This design was run with a modified .lib file in place of the original IHP SG13G2 PDK's. Gate delays, capacitances and power were changed (see the excerpt below), so these are not the results of the original IHP SG13G2. The PDK's .lef, .gds and wire RC files are unchanged.

**config.mk**
```make
export PLATFORM = ihp-sg13g2
export DESIGN_NAME = data_memory_bus
export DESIGN_NICKNAME = d
export VERILOG_FILES = /design/src/rtl/data_memory_bus.sv
export SDC_FILE = /design/constraint.sdc
export NUM_CORES = 2
export LEC_CHECK = 0
export BUFFER_PORTS_ARGS = -buffer_cell sg13g2_buf_2
export CORE_ASPECT_RATIO = 0.5
export CORE_MARGIN = 25
export CORE_UTILIZATION = 45
export CTS_BUF_LIST = sg13g2_buf_2 sg13g2_buf_4 sg13g2_buf_8
export CTS_CLUSTER_SIZE = 8
export DETAILED_ROUTE_END_ITERATION = 7
export LIB_FILES = /design/modified/sg13g2_stdcell_typ_1p20V_25C.lib
export PLACE_DENSITY = 0.61
export SYNTH_ARGS = -nofsm -noshare
export SYNTH_HDL_FRONTEND = slang
export SYNTH_SLANG_ARGS = --single-unit
```
**constraint.sdc**
```tcl
create_clock -name clk -period 4.6 [get_ports clk]
set_input_delay 0.69 -clock clk [delete_from_list [all_inputs] [get_ports clk]]
set_output_delay 0.69 -clock clk [all_outputs]
set_load 0.01 [all_outputs]
```
**src/rtl/data_memory_bus.sv**
```systemverilog
// Handshaked byte-addressed data memory with wait states, sub-word access and
// post-reset fill of every word with INIT_VALUE.
module data_memory_bus #(
    parameter int          DEPTH       = 64,
    parameter int          WAIT_STATES = 1,
    parameter logic [31:0] INIT_VALUE  = 32'h00000001
) (
    input  logic        clk,
    input  logic        rst,
    input  logic        req_valid,
    output logic        req_ready,
    input  logic        req_we,
    input  logic [1:0]  req_size,
    input  logic        req_unsigned,
    input  logic [31:0] req_addr,
    input  logic [31:0] req_wdata,
    output logic        resp_valid,
    output logic [31:0] resp_rdata,
    output logic        resp_err,
    output logic        init_done
);

    // state | meaning
    // INIT  | writing INIT_VALUE to word init_idx, one word per cycle
    // IDLE  | ready for a request
    // BUSY  | wait states counting down; access on the edge where the count is 0
    // RESP  | one-cycle response pulse
    localparam int AW = $clog2(DEPTH);
    localparam int CW = (WAIT_STATES > 0) ? $clog2(WAIT_STATES + 1) : 1;

    typedef enum logic [1:0] {S_INIT, S_IDLE, S_BUSY, S_RESP} state_t;
    state_t state, state_nxt;

    logic [31:0]   mem [DEPTH];
    logic [AW-1:0] init_idx;
    logic [CW-1:0] wait_cnt;
    logic          lat_we;
    logic [1:0]    lat_size;
    logic          lat_uns;
    logic [31:0]   lat_addr;
    logic [31:0]   lat_wdata;

    logic          init_last;
    logic          access;
    logic          acc_err;
    logic [AW-1:0] word_idx;
    logic [1:0]    lane;
    logic [3:0]    be;
    logic [31:0]   wr_data;
    logic [31:0]   rd_word;
    logic [7:0]    ld_byte;
    logic [15:0]   ld_half;
    logic [31:0]   ld_data;

    assign init_last = (init_idx == AW'(DEPTH - 1));
    assign access    = (state == S_BUSY) && (wait_cnt == '0);
    assign word_idx  = lat_addr[AW+1:2];
    assign lane      = lat_addr[1:0];

    always_ff @(posedge clk) begin
        if (rst) state <= S_INIT;
        else     state <= state_nxt;
    end

    always_comb begin
        state_nxt = state;
        case (state)
            S_INIT: if (init_last) state_nxt = S_IDLE;
            S_IDLE: if (req_valid) state_nxt = S_BUSY;
            S_BUSY: if (wait_cnt == '0) state_nxt = S_RESP;
            S_RESP: state_nxt = S_IDLE;
            default: state_nxt = S_INIT;
        endcase
    end

    always_comb begin
        req_ready  = (state == S_IDLE);
        resp_valid = (state == S_RESP);
    end

    always_comb begin
        acc_err = 1'b0;
        case (lat_size)
            2'b00:   acc_err = 1'b0;
            2'b01:   acc_err = lane[0];
            2'b10:   acc_err = (lane != 2'b00);
            default: acc_err = 1'b1;
        endcase
        if (lat_addr[31:2] >= 30'(DEPTH)) acc_err = 1'b1;
    end

    // Store data is replicated across lanes so the byte enables alone pick the target.
    always_comb begin
        be      = 4'b0000;
        wr_data = lat_wdata;
        case (lat_size)
            2'b00: begin
                be      = 4'b0001 << lane;
                wr_data = {4{lat_wdata[7:0]}};
            end
            2'b01: begin
                be      = lane[1] ? 4'b1100 : 4'b0011;
                wr_data = {2{lat_wdata[15:0]}};
            end
            2'b10:   be = 4'b1111;
            default: be = 4'b0000;
        endcase
    end

    always_comb begin
        rd_word = mem[word_idx];
        ld_byte = rd_word[{lane, 3'b000} +: 8];
        ld_half = lane[1] ? rd_word[31:16] : rd_word[15:0];
        case (lat_size)
            2'b00:   ld_data = lat_uns ? {24'b0, ld_byte} : {{24{ld_byte[7]}}, ld_byte};
            2'b01:   ld_data = lat_uns ? {16'b0, ld_half} : {{16{ld_half[15]}}, ld_half};
            default: ld_data = rd_word;
        endcase
    end

    always_ff @(posedge clk) begin
        if (!rst) begin
            if (state == S_INIT) begin
                mem[init_idx] <= INIT_VALUE;
            end else if (access && lat_we && !acc_err) begin
                for (int b = 0; b < 4; b++) begin
                    if (be[b]) mem[word_idx][8*b +: 8] <= wr_data[8*b +: 8];
                end
            end
        end
    end

    always_ff @(posedge clk) begin
        if (rst) begin
            init_idx   <= '0;
            wait_cnt   <= '0;
            init_done  <= 1'b0;
            resp_rdata <= '0;
            resp_err   <= 1'b0;
            lat_we     <= 1'b0;
            lat_size   <= 2'b00;
            lat_uns    <= 1'b0;
            lat_addr   <= '0;
            lat_wdata  <= '0;
        end else begin
            if (state == S_INIT) begin
                init_idx <= init_last ? '0 : init_idx + 1'b1;
                if (init_last) init_done <= 1'b1;
            end
            if (state == S_IDLE && req_valid) begin
                lat_we    <= req_we;
                lat_size  <= req_size;
                lat_uns   <= req_unsigned;
                lat_addr  <= req_addr;
                lat_wdata <= req_wdata;
                wait_cnt  <= CW'(WAIT_STATES);
            end
            if (state == S_BUSY && wait_cnt != '0) wait_cnt <= wait_cnt - 1'b1;
            if (access) begin
                resp_err   <= acc_err;
                resp_rdata <= (lat_we || acc_err) ? 32'h0 : ld_data;
            end
        end
    end

endmodule

```
**ihp-sg13g2_excerpts/config.mk**
```make
# Excerpt of ihp-sg13g2/config.mk
# The design's config.mk overrides what is set with ?=.
export DONT_USE_CELLS += \
sg13g2_lgcp_1 \
sg13g2_sighold \
sg13g2_slgcp_1 \
sg13g2_dfrbp_2
export IO_PLACER_V ?= Metal2
export IO_PLACER_H ?= Metal3
export CORE_MARGIN ?= 17.5
export PLACE_DENSITY ?= 0.65
export MIN_ROUTING_LAYER    ?= Metal2
export MAX_ROUTING_LAYER    ?= Metal5
```
**ihp-sg13g2_excerpts/tech.lef**
```lef
# Excerpt of ihp-sg13g2/lef/sg13g2_tech.lef
LAYER Metal2
  TYPE ROUTING ;
  DIRECTION VERTICAL ;
  PITCH 0.48 ;
  WIDTH 0.20 ;
END Metal2
LAYER Metal3
  TYPE ROUTING ;
  DIRECTION HORIZONTAL ;
  PITCH 0.42 ;
  WIDTH 0.20 ;
END Metal3
LAYER Metal4
  TYPE ROUTING ;
  DIRECTION VERTICAL ;
  PITCH 0.48 ;
  WIDTH 0.20 ;
END Metal4
LAYER Metal5
  TYPE ROUTING ;
  DIRECTION HORIZONTAL ;
  PITCH 0.42 ;
  WIDTH 0.20 ;
END Metal5
# Excerpt of ihp-sg13g2/lef/sg13g2_stdcell.lef
SITE CoreSite
  CLASS CORE ;
  SIZE 0.48 BY 3.78 ;
END CoreSite
```
**ihp-sg13g2_excerpts/setRC.tcl**
```tcl
# Excerpt of ihp-sg13g2/setRC.tcl
# Resistance in kohm and capacitance in pF, per um of wire. Final timing uses extracted values instead.
set_layer_rc -layer Metal2 -resistance 2.53519E-03 -capacitance 1.69121E-04
set_layer_rc -layer Metal3 -resistance 1.54329E-03 -capacitance 1.82832E-04
set_layer_rc -layer Metal4 -resistance 6.31424E-04 -capacitance 1.66454E-04
set_layer_rc -layer Metal5 -resistance 6.84051E-04 -capacitance 8.57431E-05
set_wire_rc -signal -resistance 2.07259E-03 -capacitance 1.73072E-04
set_wire_rc -clock -resistance 2.48603E-03 -capacitance 1.44812E-04
```
**ihp-sg13g2_excerpts/modified/cells.lib**
```liberty
/* modified .lib: these are not the original PDK's values */
/* An excerpt, not the whole library; the values are the modified ones that the flow read. Cells:
   for some kinds of gate, the type with the most total area after synthesis. It also covers part of
   the worst setup path after synthesis. Some of that path's arcs have their delay table, with only
   the index points near the path's slews and loads. Where several tables fit an arc's edges, the
   slowest sets its delay; tables that set no delay on this path are left out. Further tables are
   examples, with their first few index points only. Other cells, attributes and tables are omitted.
   */
/* /design/modified/sg13g2_stdcell_typ_1p20V_25C.lib (modified) */
library (sg13g2_stdcell_typ_1p20V_25C) {
  delay_model : table_lookup;
  capacitive_load_unit (1,pf);
  leakage_power_unit : "1pW";
  time_unit : "1ns";
  voltage_unit : "1V";
  nom_voltage : 1.2;
  power_lut_template (POWER_7x7ds1) {
    variable_1 : input_transition_time;
    variable_2 : total_output_net_capacitance;
  }
  lu_table_template (TIMING_DELAY_7x7ds1) {
    variable_1 : input_net_transition;
    variable_2 : total_output_net_capacitance;
  }
  power_lut_template (passive_POWER_7x1ds1) {
    variable_1 : input_transition_time;
  }
  cell (sg13g2_a21oi_1) {
    area : 9.072;
    cell_leakage_power : 135.083;
    pin (Y) {
      direction : "output";
      function : "!((A1*A2)+B1)";
      max_capacitance : 0.3;
      timing () {
        related_pin : "A1";
        timing_sense : negative_unate;
        timing_type : combinational;
        cell_rise (TIMING_DELAY_7x7ds1) {
          index_1 ("0.0186, 0.0966");
          index_2 ("0.001, 0.0234");
          values ( \
            "0.0605142, 0.230527", \
            "0.0937157, 0.272399" \
          );
        }
      }
    }
    pin (A1) {
      direction : "input";
      capacitance : 0.00201933;
    }
    pin (A2) {
      direction : "input";
      capacitance : 0.00204316;
    }
    pin (B1) {
      direction : "input";
      capacitance : 0.00192845;
    }
  }
  cell (sg13g2_and2_1) {
    area : 9.072;
    cell_leakage_power : 272.468;
    pin (X) {
      direction : "output";
      function : "(A*B)";
      max_capacitance : 0.3;
      timing () {
        related_pin : "A";
        timing_sense : positive_unate;
        timing_type : combinational;
        cell_rise (TIMING_DELAY_7x7ds1) {
          index_1 ("0.0186, 0.0966, 0.174");
          index_2 ("0.001, 0.0234, 0.039");
          values ( \
            "0.0643086, 0.13103, 0.173421", \
            "0.0955326, 0.163198, 0.205516", \
            "0.116023, 0.184489, 0.227027" \
          );
        }
      }
    }
    pin (A) {
      direction : "input";
      capacitance : 0.00246628;
    }
    pin (B) {
      direction : "input";
      capacitance : 0.00246004;
    }
  }
  cell (sg13g2_buf_16) {
    area : 45.36;
    cell_leakage_power : 1551.64;
    pin (X) {
      direction : "output";
      function : "A";
      max_capacitance : 4.8;
      internal_power () {
        related_pin : "A";
        rise_power (POWER_7x7ds1) {
          index_1 ("0.0186, 0.0966");
          index_2 ("0.001, 0.3744, 0.624");
          values ( \
            "0.0637253, 0.0709157, 0.071395", \
            "0.0627233, 0.067714, 0.0693703" \
          );
        }
      }
    }
    pin (A) {
      direction : "input";
      capacitance : 0.0127874;
    }
  }
  cell (sg13g2_buf_8) {
    area : 23.5872;
    pin (X) {
      direction : "output";
      function : "A";
      max_capacitance : 2.4;
      timing () {
        related_pin : "A";
        timing_sense : positive_unate;
        timing_type : combinational;
        cell_fall (TIMING_DELAY_7x7ds1) {
          index_1 ("0.0186, 0.0966");
          index_2 ("0.001, 0.1872");
          values ( \
            "0.0832139, 0.169731", \
            "0.132261, 0.220375" \
          );
        }
      }
    }
    pin (A) {
      direction : "input";
      capacitance : 0.00642433;
    }
  }
  cell (sg13g2_dfrbpq_1) {
    area : 48.9888;
    cell_leakage_power : 602.409;
    pin (Q) {
      direction : "output";
      function : "IQ";
      max_capacitance : 0.3;
      timing () {
        related_pin : "CLK";
        timing_sense : non_unate;
        timing_type : rising_edge;
        cell_rise (TIMING_DELAY_7x7ds1) {
          index_1 ("0.0186, 0.0966");
          index_2 ("0.001, 0.0234");
          values ( \
            "0.186011, 0.263652", \
            "0.230721, 0.309045" \
          );
        }
      }
    }
    pin (CLK) {
      direction : "input";
      capacitance : 0.00249271;
      internal_power () {
        rise_power (passive_POWER_7x1ds1) {
          index_1 ("0.0186, 0.0966, 0.174");
          values ( \
            "0.0122619, 0.0118332, 0.0118625" \
          );
        }
      }
    }
    pin (D) {
      direction : "input";
      capacitance : 0.00127766;
    }
    pin (RESET_B) {
      direction : "input";
      capacitance : 0.00457799;
    }
    ff (IQ,IQN) {
      clear : "RESET_B'";
      clocked_on : "CLK";
      next_state : "D";
    }
  }
  cell (sg13g2_inv_1) {
    area : 5.4432;
    cell_leakage_power : 79.384;
    pin (Y) {
      direction : "output";
      function : "!(A)";
      max_capacitance : 0.3;
      timing () {
        related_pin : "A";
        timing_sense : negative_unate;
        timing_type : combinational;
        cell_rise (TIMING_DELAY_7x7ds1) {
          index_1 ("0.0186, 0.0966");
          index_2 ("0.001, 0.0234, 0.039");
          values ( \
            "0.0306414, 0.126496, 0.190924", \
            "0.0593518, 0.189795, 0.25679" \
          );
        }
      }
    }
    pin (A) {
      direction : "input";
      capacitance : 0.00189252;
    }
  }
  cell (sg13g2_mux2_1) {
    area : 18.144;
    pin (X) {
      direction : "output";
      function : "(!S*A0)+(S*A1)";
      max_capacitance : 0.3;
      timing () {
        related_pin : "S";
        timing_sense : negative_unate;
        timing_type : combinational;
        when : "(A0 * !A1)";
        cell_fall (TIMING_DELAY_7x7ds1) {
          index_1 ("0.0186, 0.0966");
          index_2 ("0.001, 0.0234");
          values ( \
            "0.134449, 0.198543", \
            "0.166832, 0.230857" \
          );
        }
      }
    }
    pin (A0) {
      direction : "input";
      capacitance : 0.00233566;
    }
    pin (A1) {
      direction : "input";
      capacitance : 0.00242307;
    }
    pin (S) {
      direction : "input";
      capacitance : 0.00424226;
    }
  }
  cell (sg13g2_mux4_1) {
    area : 38.1024;
    cell_leakage_power : 474.275;
    pin (X) {
      direction : "output";
      function : "(A0*(!S0*!S1))+(A1*(S0*!S1))+(A2*(!S0*S1))+(A3*(S0*S1))";
      max_capacitance : 0.3;
      internal_power () {
        related_pin : "S1";
        rise_power (POWER_7x7ds1) {
          index_1 ("0.0186, 0.0966");
          index_2 ("0.001, 0.0234");
          values ( \
            "0.0102623, 0.0106752", \
            "0.0106672, 0.0111673" \
          );
        }
      }
    }
    pin (A0) {
      direction : "input";
      capacitance : 0.00233722;
    }
    pin (A1) {
      direction : "input";
      capacitance : 0.00231818;
    }
    pin (A2) {
      direction : "input";
      capacitance : 0.00233608;
    }
    pin (A3) {
      direction : "input";
      capacitance : 0.00238796;
    }
    pin (S0) {
      direction : "input";
      capacitance : 0.00692898;
    }
    pin (S1) {
      direction : "input";
      capacitance : 0.00421516;
    }
  }
  cell (sg13g2_nand2_1) {
    area : 7.2576;
    cell_leakage_power : 84.4954;
    pin (Y) {
      direction : "output";
      function : "!(A*B)";
      max_capacitance : 0.3;
    }
    pin (A) {
      direction : "input";
      capacitance : 0.00279935;
    }
    pin (B) {
      direction : "input";
      capacitance : 0.00288878;
    }
  }
  cell (sg13g2_nand2_2) {
    area : 10.8864;
    pin (Y) {
      direction : "output";
      function : "!(A*B)";
      max_capacitance : 0.6;
      timing () {
        related_pin : "A";
        timing_sense : negative_unate;
        timing_type : combinational;
        cell_fall (TIMING_DELAY_7x7ds1) {
          index_1 ("0.0186, 0.0966");
          index_2 ("0.001, 0.0468");
          values ( \
            "0.0288694, 0.133626", \
            "0.0506108, 0.17668" \
          );
        }
      }
    }
    pin (A) {
      direction : "input";
      capacitance : 0.00542387;
    }
    pin (B) {
      direction : "input";
      capacitance : 0.00554174;
    }
  }
  cell (sg13g2_nor2_1) {
    area : 7.2576;
    cell_leakage_power : 169.164;
    pin (Y) {
      direction : "output";
      function : "!(A+B)";
      max_capacitance : 0.3;
      timing () {
        related_pin : "A";
        timing_sense : negative_unate;
        timing_type : combinational;
        cell_rise (TIMING_DELAY_7x7ds1) {
          index_1 ("0.0186, 0.0966");
          index_2 ("0.001, 0.0234, 0.039");
          values ( \
            "0.0738283, 0.304334, 0.462345", \
            "0.115475, 0.35911, 0.517653" \
          );
        }
      }
    }
    pin (A) {
      direction : "input";
      capacitance : 0.00234132;
    }
    pin (B) {
      direction : "input";
      capacitance : 0.00224768;
    }
  }
  cell (sg13g2_o21ai_1) {
    area : 9.072;
    cell_leakage_power : 162.099;
    pin (Y) {
      direction : "output";
      function : "!((A1+A2)*B1)";
      max_capacitance : 0.3;
      timing () {
        related_pin : "A1";
        timing_sense : negative_unate;
        timing_type : combinational;
        cell_rise (TIMING_DELAY_7x7ds1) {
          index_1 ("0.0186, 0.0966, 0.174");
          index_2 ("0.001, 0.0234");
          values ( \
            "0.0648363, 0.216918", \
            "0.0924879, 0.248351", \
            "0.110467, 0.275252" \
          );
        }
      }
    }
    pin (A1) {
      direction : "input";
      capacitance : 0.0023938;
    }
    pin (A2) {
      direction : "input";
      capacitance : 0.00237183;
    }
    pin (B1) {
      direction : "input";
      capacitance : 0.00227884;
    }
  }
  cell (sg13g2_or2_1) {
    area : 9.072;
    cell_leakage_power : 220.598;
    pin (X) {
      direction : "output";
      function : "(A+B)";
      max_capacitance : 0.3;
      timing () {
        related_pin : "A";
        timing_sense : positive_unate;
        timing_type : combinational;
        cell_rise (TIMING_DELAY_7x7ds1) {
          index_1 ("0.0186, 0.0966");
          index_2 ("0.001, 0.0234");
          values ( \
            "0.0569304, 0.123564", \
            "0.0944657, 0.161628" \
          );
        }
      }
    }
    pin (A) {
      direction : "input";
      capacitance : 0.00244406;
    }
    pin (B) {
      direction : "input";
      capacitance : 0.00227415;
    }
  }
  cell (sg13g2_tiehi) {
    area : 7.2576;
    cell_leakage_power : 56.9048;
    pin (L_HI) {
      direction : "output";
      function : "1";
    }
  }
  cell (sg13g2_xnor2_1) {
    area : 14.5152;
    cell_leakage_power : 327.209;
    pin (Y) {
      direction : "output";
      function : "!(A^B)";
      max_capacitance : 0.3;
      timing () {
        related_pin : "A";
        timing_sense : non_unate;
        timing_type : combinational;
        cell_rise (TIMING_DELAY_7x7ds1) {
          index_1 ("0.0186, 0.0966, 0.174");
          index_2 ("0.001, 0.0234");
          values ( \
            "0.0571159, 0.195736", \
            "0.0860347, 0.229512", \
            "0.104, 0.258685" \
          );
        }
      }
    }
    pin (A) {
      direction : "input";
      capacitance : 0.0053407;
    }
    pin (B) {
      direction : "input";
      capacitance : 0.00483389;
    }
  }
}
```
# results with the modified .lib
== After elaboration in Yosys (flattened, before gate mapping) ==
Memories as Yosys holds them, arrays and structs flattened. A register that Yosys moved wholly into a read port is not among the register bits.
Index checks and enable logic that the tools add are counted.

* Register bits after elaboration: 111
* Memory bits (writable): 2048
* Input bits: 71
* Output and inout bits: 36
* Word-level logic and storage cells: 86
* Memories: 1

* Add/sub/neg operators: 2
* $lt $le $gt $ge: 1
* Eq/ne operators: 9
* Shift-type cells: 2
* Multiplexer cells: 45
* Bitwise logic cells: 1
* Reduce and logical (&&, ||, !) cells: 14

{| class="wikitable"
|+ Memory list
! memory !! depth !! width !! rd ports !! clocked after memory_dff !! write ports !! RTL line !! source
|-
| mem || 64 || 32 || 1 || 1 || 1 || 34 || <nowiki>logic [31:0] mem [DEPTH];</nowiki>
|}

{| class="wikitable"
|+ Operator list
! kind !! number
|-
| $mux W32 || 4
|-
| $pmux W32 S2 || 2
|-
| $reduce_or A32 Y1 || 1
|-
| $shiftx A32 B6 Y8 || 1
|-
| $ge A30 B7 Y1 const B || 1
|-
| $mux W1 || 26
|-
| $mux W6 || 4
|-
| $mux W16 || 1
|-
| $pmux W4 S3 || 1
|-
| $mux W4 || 2
|-
| $pmux W2 S4 || 1
|-
| $add A6 B1 Y6 const B || 1
|-
| $eq A2 B2 Y1 const B || 3
|-
| $eq A6 B6 Y1 const B || 1
|-
| $mux W2 || 3
|-
| $ne A2 B2 Y1 const B || 3
|-
| $logic_and A1 B1 Y1 || 5
|-
| $eq A2 B1 Y1 const B || 2
|-
| $logic_not A2 Y1 || 2
|-
| $reduce_bool A2 Y1 || 2
|-
| $shl A1 B2 Y4 const A || 1
|-
| $pmux W1 S3 || 1
|-
| $reduce_and A3 Y1 || 1
|-
| $reduce_and A2 Y1 || 1
|-
| other kinds (4) || 4
|}

== Longest topological paths before layout ==
* Depth in word-level cells: 11
* Depth in mapped cells: 17
* Mapped depth without buffers: 8

== Least setup slack after synthesis ==
No wires, ideal clock.

* Path type: input-to-reg
* Start point: input port rst
* End point: memory mem[4][31]
* Arrival time: 2.383 ns
* Path slack: 2.064 ns
* Stages on the path: 13
* Buffers on the path: 7
* Path through: buf_8 nand2b_1 nor4_2 buf_8 mux2_1 buf_8 nor2_1 buf_4 buf_16 nand2_2 buf_16 buf_16 o21ai_1

* Cells in the longest elaborated chain, start to end: 4
* Elaborated cells on any way between the ends: 14

{| class="wikitable"
|+ RTL lines
! element !! RTL line !! source
|-
| start, declared || 9 || <nowiki>input logic rst,</nowiki>
|-
| $mux W1 || 122 || <nowiki>if (!rst) begin</nowiki>
|-
| $mux W1 (not written as such) || 127 || <nowiki>if (be[b]) mem[word_idx][8*b +: 8] <= wr_data[8*b +: 8];</nowiki>
|-
| $reduce_or A32 Y1 (no source line) || -- ||
|-
| $mux W32 (no source line) (tied with other cells) || -- ||
|-
| end, declared || 34 ||
|}

Parallel ways exist; a longest one is shown, timed or not.

== Use of the excerpt's cells after synthesis ==
{| class="wikitable"
|+ Cells by type
! library cell !! number !! total area (µm²)
|-
| dfrbpq_1 || 2165 || 106060.8
|-
| mux4_1 || 602 || 22937.6
|-
| buf_16 || 424 || 19232.6
|-
| o21ai_1 || 2097 || 19024.0
|-
| nand2_1 || 1834 || 13310.4
|-
| nand2_2 || 721 || 7849.1
|-
| buf_8 || 211 || 4976.9
|-
| mux2_1 || 133 || 2413.2
|-
| a21oi_1 || 111 || 1007.0
|-
| nor2_1 || 72 || 522.5
|-
| and2_1 || 40 || 362.9
|-
| inv_1 || 13 || 70.8
|-
| or2_1 || 7 || 63.5
|-
| xnor2_1 || 3 || 43.5
|-
| tiehi || 1 || 7.3
|-
| types not in the excerpt (24) || 782 || 7833.8
|-
| total || 9216 || 205715.9
|}

== Cell delays on the worst setup path before layout ==
No wires, ideal clock.

* Path type: input-to-reg
* Arrival at the input port: 0.6900 ns

{| class="wikitable"
|+ Arc by arc
! library cell !! timing arc !! transitions !! slew at the input (ns) !! load capacitance (pF) !! arc delay (ns) !! output arrival (ns)
|-
| buf_8 || A to X || fall to fall || 0.0000 || 0.0133 || 0.0772 || 0.7672
|-
| nand2b_1 || A_N to Y || fall to fall || 0.0264 || 0.0090 || 0.1041 || 0.8713
|-
| nor4_2 || A to Y || fall to rise || 0.0694 || 0.0065 || 0.2834 || 1.1547
|-
| buf_8 || A to X || rise to rise || 0.2365 || 0.0344 || 0.1934 || 1.3481
|-
| mux2_1 || S to X || rise to fall || 0.0530 || 0.0063 || 0.1639 || 1.5120
|-
| buf_8 || A to X || fall to fall || 0.0437 || 0.0096 || 0.1030 || 1.6150
|-
| nor2_1 || A to Y || fall to rise || 0.0266 || 0.0029 || 0.0977 || 1.7127
|-
| buf_4 || A to X || rise to rise || 0.0837 || 0.0506 || 0.1936 || 1.9063
|-
| buf_16 || A to X || rise to rise || 0.0894 || 0.0567 || 0.1338 || 2.0401
|-
| nand2_2 || A to Y || rise to fall || 0.0409 || 0.0126 || 0.0631 || 2.1032
|-
| buf_16 || A to X || fall to fall || 0.0548 || 0.0292 || 0.1127 || 2.2159
|-
| buf_16 || A to X || fall to fall || 0.0299 || 0.0286 || 0.0969 || 2.3128
|-
| o21ai_1 || A1 to Y || fall to rise || 0.0287 || 0.0013 || 0.0702 || 2.3831
|}

* Arrival time: 2.3831 ns
* Data required time: 4.4466 ns
* Path slack: 2.0635 ns

# results with the modified .lib
==> key figures <==
Global routing
  • Metal2 Use GR: 20.6%
  • Grt peak-use layer: Metal2
  • Pin count of the biggest net entering global routing: 9
  • Global-route wire length before repair: about 570 mm
  • Global route overflow: 0
  • Total Routing Usage GR: 9.17%
  • Vias in the first global route: between 70000 and 80000
  • GR Layer Usage Metal4: 0.128%
  • Initial antenna violation count: 1
  • Metal3 GRT Util: 16.3%

Synthesis
  • Yosys reg bits: 2165
  • Simple-gate share of the synthesized area: about an eighth
  • Synth Area per Inst: 22.3 um^2
  • Synth Warn #: 1
  • Mapped Area: 206000 um^2
  • Top post-synthesis cells by area: dfrbpq_1 (52%), mux4_1 (11%), buf_16 (9.3%)
  • Largest family of logic cells by synthesized area: buffers and inverters
  • Mux share of post-synthesis cell area: 12.3%
  • Post-synth top area share: 51.6%
  • Compound-cell area share of the yosys netlist: about 10%
  • Synth Flop Type: dfrbpq_1
  • Mapped Cells: 9216
  • Cell taking the most area after synthesis: dfrbpq_1
  • XOR/XNOR share of the synthesized area: 0.0423%
  • Library cells used by synthesis: 39
  • Seq/Total Area, Yosys: 51.6%

Pwr
  • P_leak: between 15000 and 20000 nW
  • Cell Pwr Density: 183 nW/um^2
  • Max IR drop VDD: 7480 uV

Worst setup path
  • Crit-path max cell delay: 0.77 ns
  • Critical Path Sink Type: flip-flop
  • Crit-path slowest cell: nor4_1
  • Critical path launch point type: flip-flop
  • Critical Path RT: about 5.1 ns
  • Crit Path Class: flip-flop to flip-flop
  • Crit-path cells: buf_1, buf_1, mux4_1, nor3_1, nor4_1, nor4_2, nor4_1, a221oi_1, a21o_2, buf_1, a221oi_1
  • Critical Path Fanout Max: 8
  • Top cell by count, worst path: buf_1
  • Worst path arrival time: 4.82 ns

STA
  • Max-fanout violation count: 0
  • Unrepaired setup endpoints after global routing: no
  • Final TNS setup: 0 ns
  • Setup-failing EPs final: 0
  • Post-layout minimum cycle time: 4.37 ns
  • Tightest Pin Transition: 1.01 ns
  • Clock Skew: between 0.03 and 0.04 ns
  • Crit share post-route: between 90% and 100%
  • FMAX: 229 MHz
  • Hold WS: about 0.24 ns
  • Pins Over Slew Limit: 0
  • Final hold vios: 0
  • Worst rel slew slack: 59.8%

Floorplanning
  • # Taps: 0
  • Die Y: 528 um
  • I/O pin total: about 110
  • Total die area: 531000 um^2
  • Num rows: 126
  • Die Wd: 1.01 mm
  • Initial Util: about 45%
  • Core area: approximately 460000 um^2

Detailed routing
  • WL per Instance: approximately 33 um
  • Starting DRT DRC Count: approximately 3700
  • WL final: 394 mm
  • DR vias: 71800
  • Vias/cell: about 6.0
  • ANT nets after route: 0
  • DRT Pass-1 Iters: 5
  • Drt drc: 0

Placement
  • Routability cong.: 0.465
  • IO Port Bufs: between 100 and 150
  • Dpl hpwl: 305 mm

CTS
  • Number of buffers created by CTS: 346
  • Clock sink total: 2165
  • CTS tree: built
  • Hold Buf Count CTS: 0
  • CTS root buf: buf_8
  • CTS Buffer Depth: 4
  • Worst-skew pair later-pin latency: roughly 0.67 ns
  • Clk slew on worst S/H paths: ~0.040 ns
  • H-tree Lvls: 6

Run status
  • Outcome: completed

Hold path
  • Hold Path Class: input pin to flip-flop

Flow run
  • Max Cap Viol: 0

Finish
  • Share of cells above drive strength 1: a little under an eighth
  • Most frequent cells in the layout: dfrbpq_1 (2165), tiehi (2165), o21ai_1 (2097)
  • Net count, final: 12000
  • Area grow syn2layout: 3.03%
==> synthesized netlist by cell type, drive strengths merged, types with 7 or more instances <==
| cell | instances |
|---|---|
| nand2b | 24 |
| nand3 | 15 |
| inv | 14 |
| a22oi | 20 |
| mux2 | 133 |
| buf | 1169 |
| and2 | 40 |
| or2 | 7 |
| mux4 | 602 |
| dfrbpq | 2165 |
| nor2b | 23 |
| nor3 | 17 |
| a221oi | 50 |
| nand2 | 2555 |
| o21ai | 2097 |
| a21oi | 115 |
| nand4 | 8 |
| nor4 | 31 |
| nor2 | 111 |
==> kinds of logic (layout without fill, tap and decap cells) <==
group | Yosys count | in the layout
xor gates and xnor gates | 6 | 6
AOI/OAI and AO/OA | 2283 | 2283
and+or+nand+nor | 2843 | 2843
other | 1 | 2166
DFF | 2165 | 2165
muxes | 735 | 735
buffers and inverters | 1183 | 1789
==> routing by layer <==
layer,up-vias,wire (um)
Metal1,37400,-
Metal2,33500,198000
Metal3,901,189000
Metal4,8,7370
Metal5,-,24
==> state kept, by name, summed over array words and instances, names as in the netlist, named ones only <==
signal / flops
init_done: 1
init_idx: 6
lat_addr: 32
lat_size: 2
lat_uns: 1
lat_wdata: 32
lat_we: 1
mem: 2048
resp_err: 1
resp_rdata: 32
state: 2
wait_cnt: 1
==> through the flow <==
step | utilization [%] | total power, mW | setup slack, ns | instances | area (um^2)
floorplan | - | 29.0 | 2.06 | 11400 | 221000
global placement | 44.5 | 29.0 | 0.213 | 11600 | 203000
detailed placement | 44.5 | 29.0 | 0.183 | 11600 | 203000
CTS | 46.5 | 38.8 | 0.184 | 12000 | 212000
global route | 46.6 | 39.5 | 0.00753 | 12000 | 212000
finish | 46.6 | 38.7 | 0.229 | 12000 | 212000
==> power breakdown <==
| part | switching, mW | internal (mW) |
|---|---|---|
| clock network | 4.60 | 5.46 |
| logic | 0.370 | 0.0668 |
| registers | 0.0186 | 28.2 |
==> worst max-delay path, delay by kind of cell (launching register included) <==
kind | cells | cell delay [ns]
and+or+nand+nor | 4 | 1.82
DFF | 1 | 0.42
AOI/OAI and AO/OA | 3 | 0.71
muxes | 1 | 0.17
buffers and inverters | 3 | 1.03
==> area by class of cell <==
class / count / area (um^2)
antenna: 1 / 5.44
clock buffer: 394 / 9280
clock inverter: 5 / 54.4
fill: 25900 / 243000
inverter: 14 / 78.0
multi-input combinational: 5867 / 70500
sequential: 2165 / 106000
tie: 2165 / 15700
timing repair buffer: 1376 / 10300
==> what timing repair did <==
action,in CTS,in global routing
setup endpoints to repair,0,59
endpoints found under the hold margin,0,0
setup buffers,0,11
gates resized for setup,0,1
==> path summary, 6_finish.rpt <==
| kind | startpoint | to | slack, ns | cells after the start |
|---|---|---|---|---|
| worst max-delay path | flip-flop | resp_rdata[23] | 0.23 | 11 |
| worst min-delay path | req_wdata[11] | lat_wdata[11] | 0.24 | 3 |
| worst max register to register | flip-flop | resp_rdata[23] | 0.23 | 11 |
| worst min register to register | mem[30][24] | mem[30][24] | 0.32 | 2 |
Power figures use the tool's default switching activity.
